### config.mk
export PLATFORM = asap7
export DESIGN_NAME = logic_unit_pipe
export DESIGN_NICKNAME = d
export VERILOG_FILES = /design/src/rtl/logic_unit_pkg.sv /design/src/rtl/logic_slice.sv /design/src/rtl/logic_unit_pipe.sv
export SDC_FILE = /design/constraint.sdc
export NUM_CORES = 1
export LEC_CHECK = 0
export ABC_AREA = 1
export BUFFER_PORTS_ARGS = -buffer_cell BUFx2_ASAP7_75t_R
export CAP_MARGIN = 20
export CELL_PAD_IN_SITES_DETAIL_PLACEMENT = 0
export CELL_PAD_IN_SITES_GLOBAL_PLACEMENT = 1
export CORE_MARGIN = 1
export CORE_UTILIZATION = 35
export CORNER = BC
export DETAILED_ROUTE_END_ITERATION = 8
export GPL_ROUTABILITY_DRIVEN = 0
export GPL_TIMING_DRIVEN = 0
export PLACE_DENSITY = 0.7
export REMOVE_ABC_BUFFERS = 1
export SLEW_MARGIN = 0
export SYNTH_ARGS = -nofsm -noshare
export SYNTH_HDL_FRONTEND = slang
export SYNTH_HIERARCHICAL = 1
export SYNTH_MINIMUM_KEEP_SIZE = 0
export SYNTH_SLANG_ARGS = --single-unit
export TNS_END_PERCENT = 1
### constraint.sdc
# times in ps, capacitances in fF
create_clock -name clk -period 280 [get_ports clk]
set_input_delay 28 -clock clk [delete_from_list [all_inputs] [get_ports clk]]
set_output_delay 28 -clock clk [all_outputs]
set_load 0.5 [all_outputs]
### src/rtl/logic_unit_pkg.sv
// Shared constants for the pipelined bitwise logic unit.
// Operation codes and widths used by the slice and the pipeline top.
package logic_unit_pkg;

  localparam int OP_W = 3;

  localparam logic [OP_W-1:0] OP_AND  = 3'd0;
  localparam logic [OP_W-1:0] OP_OR   = 3'd1;
  localparam logic [OP_W-1:0] OP_XOR  = 3'd2;
  localparam logic [OP_W-1:0] OP_NOR  = 3'd3;
  localparam logic [OP_W-1:0] OP_NAND = 3'd4;
  localparam logic [OP_W-1:0] OP_XNOR = 3'd5;
  localparam logic [OP_W-1:0] OP_ANDN = 3'd6;
  localparam logic [OP_W-1:0] OP_ORN  = 3'd7;

endpackage

### src/rtl/logic_slice.sv
// Combinational bitwise operation slice: per-bit gates plus op select.
// Sits between the operand stage and the result stage.
module logic_slice
  import logic_unit_pkg::*;
#(
  parameter int WIDTH = 32
) (
  input  logic [OP_W-1:0]  op,
  input  logic [WIDTH-1:0] a,
  input  logic [WIDTH-1:0] b,
  output logic [WIDTH-1:0] result
);

  logic [WIDTH-1:0] g_and;
  logic [WIDTH-1:0] g_or;
  logic [WIDTH-1:0] g_xor;
  logic [WIDTH-1:0] g_nor;
  logic [WIDTH-1:0] g_nand;
  logic [WIDTH-1:0] g_xnor;
  logic [WIDTH-1:0] nb;
  logic [WIDTH-1:0] g_andn;
  logic [WIDTH-1:0] g_orn;

  for (genvar i = 0; i < WIDTH; i++) begin : g_bit
    and  u_and  (g_and[i],  a[i], b[i]);
    or   u_or   (g_or[i],   a[i], b[i]);
    xor  u_xor  (g_xor[i],  a[i], b[i]);
    nor  u_nor  (g_nor[i],  a[i], b[i]);
    nand u_nand (g_nand[i], a[i], b[i]);
    xnor u_xnor (g_xnor[i], a[i], b[i]);
    not  u_not  (nb[i],     b[i]);
    and  u_andn (g_andn[i], a[i], nb[i]);
    or   u_orn  (g_orn[i],  a[i], nb[i]);
  end

  always_comb begin
    result = g_and;
    case (op)
      OP_AND:  result = g_and;
      OP_OR:   result = g_or;
      OP_XOR:  result = g_xor;
      OP_NOR:  result = g_nor;
      OP_NAND: result = g_nand;
      OP_XNOR: result = g_xnor;
      OP_ANDN: result = g_andn;
      OP_ORN:  result = g_orn;
      default: result = g_and;
    endcase
  end

endmodule

### src/rtl/logic_unit_pipe.sv
// Pipelined bitwise logic unit with valid/ready on both sides.
// Optional operand stage feeds the slice; result stage holds word and flags.
module logic_unit_pipe
  import logic_unit_pkg::*;
#(
  parameter int WIDTH  = 32,
  parameter bit REG_IN = 1'b1
) (
  input  logic             clk,
  input  logic             reset,
  input  logic             in_valid,
  output logic             in_ready,
  input  logic [OP_W-1:0]  op,
  input  logic [WIDTH-1:0] a,
  input  logic [WIDTH-1:0] b,
  output logic             out_valid,
  input  logic             out_ready,
  output logic [WIDTH-1:0] result,
  output logic             zero,
  output logic             all_ones
);

  logic             out_free;
  logic             src_valid;
  logic [OP_W-1:0]  src_op;
  logic [WIDTH-1:0] src_a;
  logic [WIDTH-1:0] src_b;
  logic [WIDTH-1:0] res_c;

  assign out_free = !out_valid || out_ready;

  if (REG_IN) begin : g_s1
    logic             s1_valid;
    logic             s1_advance;
    logic [OP_W-1:0]  s1_op;
    logic [WIDTH-1:0] s1_a;
    logic [WIDTH-1:0] s1_b;

    assign s1_advance = s1_valid && out_free;
    assign in_ready   = !s1_valid || s1_advance;

    always_ff @(posedge clk or posedge reset) begin
      if (reset) begin
        s1_valid <= 1'b0;
        s1_op    <= '0;
        s1_a     <= '0;
        s1_b     <= '0;
      end else if (in_ready) begin
        s1_valid <= in_valid;
        if (in_valid) begin
          s1_op <= op;
          s1_a  <= a;
          s1_b  <= b;
        end
      end
    end

    assign src_valid = s1_valid;
    assign src_op    = s1_op;
    assign src_a     = s1_a;
    assign src_b     = s1_b;
  end else begin : g_bypass
    assign in_ready  = out_free;
    assign src_valid = in_valid;
    assign src_op    = op;
    assign src_a     = a;
    assign src_b     = b;
  end

  logic_slice #(
    .WIDTH (WIDTH)
  ) u_slice (
    .op     (src_op),
    .a      (src_a),
    .b      (src_b),
    .result (res_c)
  );

  // flags derive from the same word that lands in the result register
  always_ff @(posedge clk or posedge reset) begin
    if (reset) begin
      out_valid <= 1'b0;
      result    <= '0;
      zero      <= 1'b0;
      all_ones  <= 1'b0;
    end else if (out_free) begin
      out_valid <= src_valid;
      if (src_valid) begin
        result   <= res_c;
        zero     <= ~|res_c;
        all_ones <= &res_c;
      end
    end
  end

endmodule

==> results of run 1 <==
==> through the flow <==
stage	util [%]	worst slack [ps]	area, sq um	TNS (ps)	cells
final	43.3	2.99	164	0	1640
after global routing	43.3	-7.93	164	-71.1	1640
after CTS	42.8	1.15	162	0	1627
after detailed placement	39.4	-69.7	149	-3525	1464
after global placement	38.0	-701	144	-45187	1447
after floorplan	-	-506	132	-28299	1197
==> Yosys cell counts (all sizes together) <==
| library cell | count |
|---|---|
| DFFASRHQN | 103 |
| OA21 | 1 |
| NAND2 | 238 |
| INV | 211 |
| OAI22 | 2 |
| NOR2 | 235 |
| NAND3 | 37 |
| AO21 | 35 |
| AOI22 | 3 |
| AND3 | 27 |
| OR2 | 3 |
| TIEHI | 1 |
| NOR3 | 33 |
| AND2 | 29 |
| OR3 | 2 |
| XOR2 | 32 |
| AOI21 | 32 |
| OAI21 | 71 |
| BUF | 54 |
==> logic make-up (layout without fill, tap and decap cells) <==
kind of cell / count (synthesis) / count (layout) / share of synthesized area (%)
other cells: 1 / 103 / 0.0328
xor+xnor: 32 / 32 / 3.85
compound gates: 144 / 144 / 11.9
buf+inv: 265 / 508 / 11.3
flops: 103 / 103 / 29.3
simple gates: 604 / 606 / 43.7
==> power by group through the flow <==
stage               logic (mW)  clock network (mW)  registers [mW]
floorplan                 1.56                   0           0.792
global placement          1.87                   0           0.804
detailed placement        1.77                   0           0.800
CTS                       1.84               0.370           0.785
global route              1.95               0.385           0.794
finish                    1.85               0.359           0.785
==> flip-flops by register name, indices dropped and copies added, names as in the netlist <==
register and flops:
all_ones 1, g_s1.s1_a 32, g_s1.s1_b 32, g_s1.s1_op 3
g_s1.s1_valid 1, out_valid 1, result 32, zero 1
==> repair_timing <==
item	CTS	global route
pin swaps	4	2
setup buffers	5	10
hold buffers	139	1
endpoints found under the hold margin	86	1
endpoints found under the setup margin	99	38
gates cloned	3	2
resized for setup	11	14
==> worst paths after layout <==
kind | from | end | slack (ps) | cells after the start
worst min register to register | g_s1.s1_b[21] | g_s1.s1_b[21] | 38 | 1
max in group asynchronous | reset | g_s1.s1_a[14] | 186 | 6
worst max register to register | g_s1.s1_op[2] | all_ones | 3 | 12
worst min-delay path | b[27] | g_s1.s1_b[27] | 9 | 5
min in group asynchronous | reset | g_s1.s1_op[2] | 10 | 4
worst max-delay path | g_s1.s1_op[2] | all_ones | 3 | 12
==> placed cells by master (no fill, tap or decap), types with 2 or more instances in the layout <==
cell / instances
OAI21x1: 71
TIEHIx1: 103
BUFx10: 2
AOI22x1: 3
BUFx4: 9
NAND2x1: 234
BUFx6f: 3
AOI21x1: 32
OR3x1: 2
NOR2x1: 234
XOR2x2: 32
INVx4: 6
BUFx12: 3
BUFx2: 247
NAND2x2: 5
INVx2: 2
DFFASRHQNx1: 103
BUFx8: 2
INVx5: 2
AO21x1: 35
AND2x2: 29
BUFx12f: 4
BUFx3: 12
OR2x2: 3
NOR3x1: 32
AND3x1: 27
OAI22x1: 2
BUFx16f: 10
NAND3x1: 36
NOR2x2: 2
INVx1: 202
==> routing by layer <==
| metal | part of all wire (%) | up-vias | GRT usage (%) |
|---|---|---|---|
| M1 | - | 4013 | - |
| M2 | 44 | 5243 | 18.0 |
| M3 | 49 | 288 | 15.5 |
| M4 | 5.0 | 65 | 1.84 |
| M5 | 2.0 | 0 | 1.61 |
| M6 | 0 | 0 | 0 |
| M7 | 0 | - | 0 |
==> worst max-delay path, stage by stage (launching register included) <==
cell and delay, ps:
DFFASRHQNx1 60, INVx6 20, NOR3x2 32, INVx8 20, NOR2x1 18, NOR2x1 12, NAND3x1 13, NAND2x1 14
NOR2x1 12, NAND2x1 14, NOR2x1 10, NAND2x1 9, OAI21x1 7
==> layout make-up <==
type | instances | area [sq um]
Clock buffer | 13 | 1.63
Clock inverter | 3 | 0.277
Fill cell | 2103 | 215
Inverter | 211 | 9.91
Multi-Input combinational cell | 782 | 79.8
Sequential cell | 103 | 39.0
Tap cell | 144 | 4.20
Tie cell | 103 | 4.51
Timing Repair Buffer | 279 | 24.5
Timing Repair inverter | 2 | 0.175
==> results.md, run 1 <==
* CTS tree: done
* M4 wire length at 142 microns
* Rel. slew slack at 72.0%
* Total GRT Usage at 7.61%
* Internal power at 1.60 mW
* CTS buffer count at 9
* M2 wire length at 1240 microns
* Startpoint Class: flop
* Crit Path Class: reg -> reg
* Overflow after GRT at 0
* Setup Skew at 4.40 ps
* Lkg Pwr at 89.5 nW
* Yosys Warn Count at 33
* Clock power share at 12.0%
* RSZ-0062 raised after global routing: true
* Wire per inst at 1.73 microns
* Final setup fails at 0
* Area growth, synth to finish at 22.9%
* Post-route DRC violation count at 0
* Top-area cell type share of the netlist area at about 29%
* Final Hold Fails at 0
* Core Area at between 300 and 400 sq um
* # H-tree levels at 3
* Slew @ Worst Pin at 89.6 ps
* Cell taking the most area after synthesis: DFFASRHQNx1
* Detail Route Antenna Nets at 0
* # IOs at 107
* Max cap viols at 0
* Worst EP arrival at 328 ps
* Status: complete, no violations
* Die ar. at ~460 sq um
* Longest Clk Path Bufs at 2
* 1st-iter DRT viols at 98
* Max Fclk at 3610 MHz
* DRT Pass-1 Iters at 3
* Vias in the first global route at 8948
* Final worst path period share at 98.9%
* Synth cell types at 29
* CTS root buffer: BUFx4
* First-pass GRT wire length at 4460 microns
* Hold crit path type: in -> reg
* Design Power at between 2 and 3 mW
* Gate power share at 61.7%
* Clock transition at path regs at between 20 and 25 ps
* Pin count of the biggest net entering global routing at 49
* M3 wire len at 1400 microns
* Register area share after synthesis at 29.3%
* CTS sink cnt at around 100
* Cells after synthesis at 1149
* Final #Nets at 1562
* Number of diodes at 0
* Starting Density at 35.2%
* Die W at 21.5 microns
* CP max FO at 26
* Via count at just under 10k
* Worst Setup End Kind: flop
* Peak supply drop at between 3 and 4 mV
* Switching Share at 46.5%
* Worst Path Required at 331 ps
* Largest cells by area after synthesis: DFFASRHQNx1, NAND2x1, NOR2x1, INVx1, OAI21x1
* Post-DP HPWL at approximately 2000 microns
* Hold Slack at 8.50 ps
* Clock latency on the worst-skew pair at about 53 ps
* Cell area after synthesis at 133 sq um
* Syn_area_per_cell at 0.116 sq um
* PortBufs at 106
* Share of post-route cells with drive strength above 1 at 25.4%
* Net load switching power at 1.39 mW
* WL final at 2840 microns
* Die Ht at 21.5 microns
* Power per cell area at between 15000 and 20000 nW/um^2
* Flop pwr share at approximately a quarter
* Min Tclk post-route at about 280 ps
* Max Transition Viols Final at 0
* Site row count at 72
* #FFs+latches synth at 103
* Via/cell ratio at 5.86
Note: power is estimated with default switching activity, not from simulation.
==> run 2, diff against run 1 <==
--- a/config.mk
+++ b/config.mk
@@ -8,7 +8,7 @@
 export ABC_AREA = 1
 export BUFFER_PORTS_ARGS = -buffer_cell BUFx2_ASAP7_75t_R
 export CAP_MARGIN = 20
-export CELL_PAD_IN_SITES_DETAIL_PLACEMENT = 0
+export CELL_PAD_IN_SITES_DETAIL_PLACEMENT = 1
 export CELL_PAD_IN_SITES_GLOBAL_PLACEMENT = 1
 export CORE_MARGIN = 1
 export CORE_UTILIZATION = 35
==> run 2 against run 1 <==
The run now ends with negative setup slack unresolved. Global-route usage increased by 0.45 points. Register-to-register slack got worse by 16 ps. Hold slack got worse by 3.1 ps. Clock-buffer cell count down 1. Die area unchanged. Utilization decreased by 0.17 points. Non-clock buffer count is 3 lower. Sequential power is essentially flat. Flip-flop and latch count unchanged. Critical path type unchanged. Critical endpoint is now g_s1.s1_a[3]. Largest cell class unchanged. Largest power group unchanged.
==> results.md, run 2 (synthesis results as in run 1) <==
* Status: complete, but fails checks
* Failing checks: negative setup slack
* Clock transition at path regs at 25 ps
* Rel. slew slack at 26.5%
* Site row count at 72
* Non-Filler Instances at 1637
* Vias in the first global route at 9643
* First-pass GRT wire length at 4730 microns
* Filler cells at 2636
* Commonest non-fill, non-tap cell in the layout: BUFx2
* Via count at between 9k and 10k
* Post-DP HPWL at ~2100 microns
* Gate power share at roughly 62%
* Startpoint Class: flop
* Final setup margin at -13.4 ps
* Crit-path cells: INVx2 > OAI21x1 > BUFx10 > INVx8 > OA21x2 > BUFx16f > NAND2x2 > OAI21x1
* 1st-iter DRT viols at 86
* CP peak stage delay at 48 ps
* Post-route DRC violation count at 0
* # H-tree levels at 3
* Min Tclk post-route at approximately 300 ps
* WL final at 3000 microns
* Top flop regs: g_s1.s1_a: 32 flops, g_s1.s1_b: 32 flops, result: 32 flops
* M2 wire length at 1250 microns
* Pin count of the biggest net entering global routing at between 40 and 50
* Via/cell ratio at 5.99
* Worst Hold Path Cells at 4
* Flop pwr share at 26.4%
* DRT Pass-1 Iters at 3
* Crit-path slowest cell: DFFASRHQNx1
* Core Area at roughly 380 sq um
* Final Hold Fails at 0
* Wire per inst at roughly 1.8 microns
* Net load switching power at about 1.4 mW
* Clock power share at around 11%
* Final worst path period share at 105%
* Die ar. at between 400 and 500 sq um
* Die W at 21.5 microns
* Worst Setup End Kind: flop
* Overflow after GRT at 0
* Lkg Pwr at 89.0 nW
* Design Power at 2.97 mW
* Max Fclk at 3410 MHz
* CTS buffer count at 9
* Slew @ Worst Pin at 235 ps
* Longest Clk Path Bufs at 2
* Max Transition Viols Final at 0
* Share of post-route cells with drive strength above 1 at 25.9%
* Most used cell, CP: OAI21x1
* Clock latency on the worst-skew pair at 54 ps
* Power per cell area at 18200 nW/um^2
* Number of diodes at 0
* # IOs at 107
* Worst Path Required at between 300 and 400 ps
* CP max FO at 62
* Starting Density at 35.2%
* CTS tree: done
* Crit Path Class: reg -> reg
* Worst EP arrival at 340 ps
* CTS root buffer: BUFx4
* Crit path buf inv count at 4
* Placed Area at approximately 150 sq um
* Total GRT Usage at 8.06%
* Cell Count Post-Placement at around 1.5k
* Peak supply drop at 3.93 mV
* M4 wire length at ~140 microns
* Final #Nets at 1559
* Max cap viols at 0
* Family with the most delay on the worst path: buffers and inverters
* Internal power at 1.56 mW
* Setup Skew at 4.45 ps
* Final setup fails at 13
* Worst r2r path cells at 8
* RSZ-0062 raised after global routing: true
* M3 wire len at between 1500 and 2000 microns
* PortBufs at ~110
* Area growth, synth to finish at 22.5%
* Critical path depth at 8
* CTS sink cnt at between 100 and 150
* Final Cell Area at 163 sq um
* Most frequent cells in the layout: BUFx2, NOR2x1, NAND2x1
* Hold crit path type: in -> reg
* Detail Route Antenna Nets at 0
* Die Ht at roughly 22 microns
* Switching Share at 47.3%
-- run 2: worst paths after layout --
path / startpoint / endpoint / slack, ps
max reg2reg: g_s1.s1_valid / g_s1.s1_a[3] / -13
min: out_ready / out_valid / 5
max in group asynchronous: reset / g_s1.s1_a[14] / 189
max: g_s1.s1_valid / g_s1.s1_a[3] / -13
min in group asynchronous: reset / g_s1.s1_a[5] / 9
min reg2reg: g_s1.s1_b[20] / g_s1.s1_b[20] / 38
-- run 2: worst reg2reg max path, delay by kind of cell (launching register included) --
kind	cells	stage delay, ps
AO/OA/AOI/OAI	3	61
buffers and inverters	4	67
flip-flops	1	48
AND/OR/NAND/NOR	1	112
-- run 2: cell type report --
type                       instances  area (sq um)  area share, %
tie                              103          4.51           2.76
clock buffer                      12          1.34          0.821
timing repair inverter             2         0.175          0.107
timing repair buffer             276          23.8           14.6
inverter                         211          9.65           5.91
clock inverter                     4         0.350          0.214
sequential                       103          39.0           23.9
tap                              144          4.20           2.57
multi-input combinational        782          80.4           49.2
-- run 2: repair_timing --
| action | 4_1_cts | 5_1_grt |
|---|---|---|
| pin swaps | 4 | 4 |
| cloned | 3 | 1 |
| hold buffers | 139 | 0 |
| endpoints found under the setup margin | 97 | 38 |
| setup buffers | 5 | 10 |
| gates resized for setup | 11 | 19 |
| endpoints found under the hold margin | 86 | 0 |
-- run 2: metrics by stage --
step	hold WS, ps	util (%)	setup WS, ps	TNS [ps]
CTS	0.0155	42.8	0.0952	0
detailed placement	38.2	39.4	-70.1	-3606
global placement	38.0	38.0	-701	-45187
global route	1.82	43.1	-9.73	-102
floorplan	29.3	-	-506	-28299
finish	5.40	43.1	-13.4	-48.6
-- run 2: power by group through the flow --
| stage | Sequential, mW | Clock (mW) | Combinational, mW |
|---|---|---|---|
| 4_1_cts | 0.786 | 0.344 | 1.85 |
| 5_1_grt | 0.794 | 0.356 | 1.95 |
| 3_3_place_gp | 0.804 | 0 | 1.87 |
| 6_report | 0.785 | 0.332 | 1.85 |
| 2_1_floorplan | 0.792 | 0 | 1.56 |
| 3_5_place_dp | 0.800 | 0 | 1.78 |
-- run 2: layer usage --
layer  vias up  part of all wire (%)  track usage [%]
M5           0                   2.4             1.77
M1        4007                     -                -
M3         263                    51             17.4
M7           -                     0                0
M6           0                     0                0
M4          67                   4.5             1.90
M2        5461                    42             18.0
==> run 3, diff against run 2 <==
--- a/config.mk
+++ b/config.mk
@@ -16,7 +16,7 @@
 export DETAILED_ROUTE_END_ITERATION = 8
 export GPL_ROUTABILITY_DRIVEN = 0
 export GPL_TIMING_DRIVEN = 0
-export PLACE_DENSITY = 0.7
+export PLACE_DENSITY = 0.73
 export REMOVE_ABC_BUFFERS = 1
 export SLEW_MARGIN = 0
 export SYNTH_ARGS = -nofsm -noshare
==> constraint.sdc (replaced) <==
# times in ps, capacitances in fF
create_clock -name clk -period 257 [get_ports clk]
set_input_delay 25.7 -clock clk [delete_from_list [all_inputs] [get_ports clk]]
set_output_delay 25.7 -clock clk [all_outputs]
set_load 0.5 [all_outputs]
==> run 3 against run 2 <==
The flow still finishes with violations (negative setup slack). Largest power group unchanged. Clock skew is 1.1 ps lower. Critical path depth is 6 higher. Global-route usage is 0.60 points higher. Clock power is 22% higher. Final cell count is 1.2% higher. Worst setup slack better by 3.9 ps. Combinational power is 14% higher. Largest cell class unchanged. Sequential share of layout area is 0.52 points lower.
==> results.md, run 3 (synthesis results as in run 1) <==
* WL final at 3270 microns
* Pin count of the biggest net entering global routing at 49
* Final #Nets at 1579
* Final setup fails at 15
* Site row count at 72
* Reg-to-reg setup timing slack at -9 ps
* Total GRT Usage at ~8.7%
* Clock transition at path regs at approximately 23 ps
* Final worst path period share at 104%
* CP max FO at 48
* R2R Path End: all_ones
* Power per cell area at 20200 nW/um^2
* Startpoint Class: flop
* Worst Path Required at 298 ps
* Top flop regs: g_s1.s1_a: 32 flops, g_s1.s1_b: 32 flops, result: 32 flops
* Placed Area at 149 sq um
* Starting Density at a little over a third
* Die ar. at 463 sq um
* Gate power share at between 60 and 70%
* Worst r2r src: g_s1.s1_op[2]
* PortBufs at 106
* Final setup margin at -9.49 ps
* Net load switching power at 1.57 mW
* Via count at 9967
* Post-DP HPWL at around 2100 microns
* Clock power share at about an eighth
* Peak supply drop at 5.13 mV
* # IOs at 107
* Worst EP arrival at 308 ps
* Crit Path Class: reg -> reg
* Design Power at 3.37 mW
* Hold Slack at 5.08 ps
* 1st-iter DRT viols at 149
* Max Fclk at 3750 MHz
* Max cap viols at 0
* Area growth, synth to finish at 25.2%
* Switching Share at 46.7%
* Detail Route Antenna Nets at 0
* Overflow after GRT at 0
* Number of diodes at 0
* Post-route DRC violation count at 0
* First-pass GRT wire length at 5010 microns
* Internal power at 1.79 mW
* Failing checks: negative setup slack
* Worst Setup End Kind: flop
* Min Tclk post-route at 266 ps
* Commonest non-fill, non-tap cell in the layout: BUFx2
* Pre-CTS WS at -101 ps
* CTS buffer count at 9
* DRT Pass-1 Iters at 4
* Most frequent cells in the layout: BUFx2, NOR2x1, NAND2x1
* Die Ht at around 22 microns
* Slew @ Worst Pin at approximately 130 ps
* Worst Hold Path Cells at 4
* Max Transition Viols Final at 0
* Longest Clk Path Bufs at 2
* Lkg Pwr at 92.2 nW
* Core Area at 379 sq um
* Via/cell ratio at 6.02
* RSZ-0062 raised after global routing: true
* Clock latency on the worst-skew pair at 54 ps
* Setup Skew at 3.33 ps
* # H-tree levels at 3
* Share of post-route cells with drive strength above 1 at roughly 28%
* Hold crit path type: in -> reg
* Flop pwr share at 25.5%
* CTS tree: done
* Wire per inst at 1.97 microns
* Die W at 21.5 microns
* Status: complete, but fails checks
* Final Hold Fails at 0
* Worst r2r path cells at 14
* Rel. slew slack at ~59%
* Final Cell Area at 167 sq um
* CTS sink cnt at 103
* Non-Filler Instances at 1657
* Critical Path Source: g_s1.s1_op[2]
* Filler cells at 2672
* Cell Count Post-Placement at 1463
* CP Capture Point: all_ones
* CTS root buffer: BUFx4
* Vias in the first global route at between 9k and 10k
==> run 3: worst max-delay path: stages, from the launching register on <==
cell and delay [ps]:
DFFASRHQNx1 57, INVx6 11, BUFx3 20, BUFx16f 20, NAND2x2 17, NAND2x1 9, NOR2x1 10, NOR2x1 11
NAND3x1 17, NAND2x1 10, NOR2x1 11, NAND2x1 9, NOR2x1 9, NAND2x1 8, OAI21x1 9
==> run 3: area by class of cell <==
cell class                 instances  area (sq um)  area share (%)
sequential                       103          39.0            23.4
clock buffer                      13          1.74            1.04
tap                              144          4.20            2.51
tie                              103          4.51            2.70
inverter                         211          9.86            5.90
clock inverter                     3         0.262           0.157
timing repair inverter             4         0.365           0.218
multi-input combinational        783          81.1            48.5
timing repair buffer             293          26.0            15.6
==> run 3: metrics by stage <==
stage	util, %	setup TNS, ps
2_1_floorplan	-	-30622
3_5_place_dp	39.3	-6253
3_3_place_gp	38.0	-48959
6_report	44.1	-78.7
5_1_grt	44.1	-191
4_1_cts	43.7	-1.85
==> run 3: layer usage <==
metal | vias up | global-route usage [%] | routed length (microns)
M1 | 4049 | - | -
M2 | 5538 | 19.3 | 1350
M3 | 317 | 18.9 | 1680
M4 | 63 | 2.03 | 178
M5 | 0 | 1.63 | 58
M6 | 0 | 0 | 0
M7 | - | 0 | 0
==> run 3: what timing repair did <==
item / 4_1_cts / 5_1_grt
pin swaps: 8 / 17
endpoints found under the setup margin: 101 / 33
endpoints found under the hold margin: 79 / 0
setup buffers: 25 / 4
resized for setup: 27 / 19
gates cloned: 8 / 3
hold buffers: 140 / 0
==> run 3: worst min path at each step <==
stage / slack [ps] / end / start
after floorplan: 27 / g_s1.s1_valid / in_valid
after global placement: 38 / g_s1.s1_a[19] / g_s1.s1_a[19]
after detailed placement: 34 / g_s1.s1_op[2] / reset
after CTS: 0.1 / out_valid / out_ready
after global routing: 1 / out_valid / out_ready
final: 5 / out_valid / out_ready
==> run 3: power by group through the flow <==
stage          combinational, mW  clock (mW)  sequential, mW
5_1_grt                     2.21       0.428           0.868
3_3_place_gp                2.01           0           0.875
2_1_floorplan               1.70           0           0.862
4_1_cts                     2.09       0.412           0.858
6_report                    2.10       0.405           0.858
3_5_place_dp                1.94           0           0.873
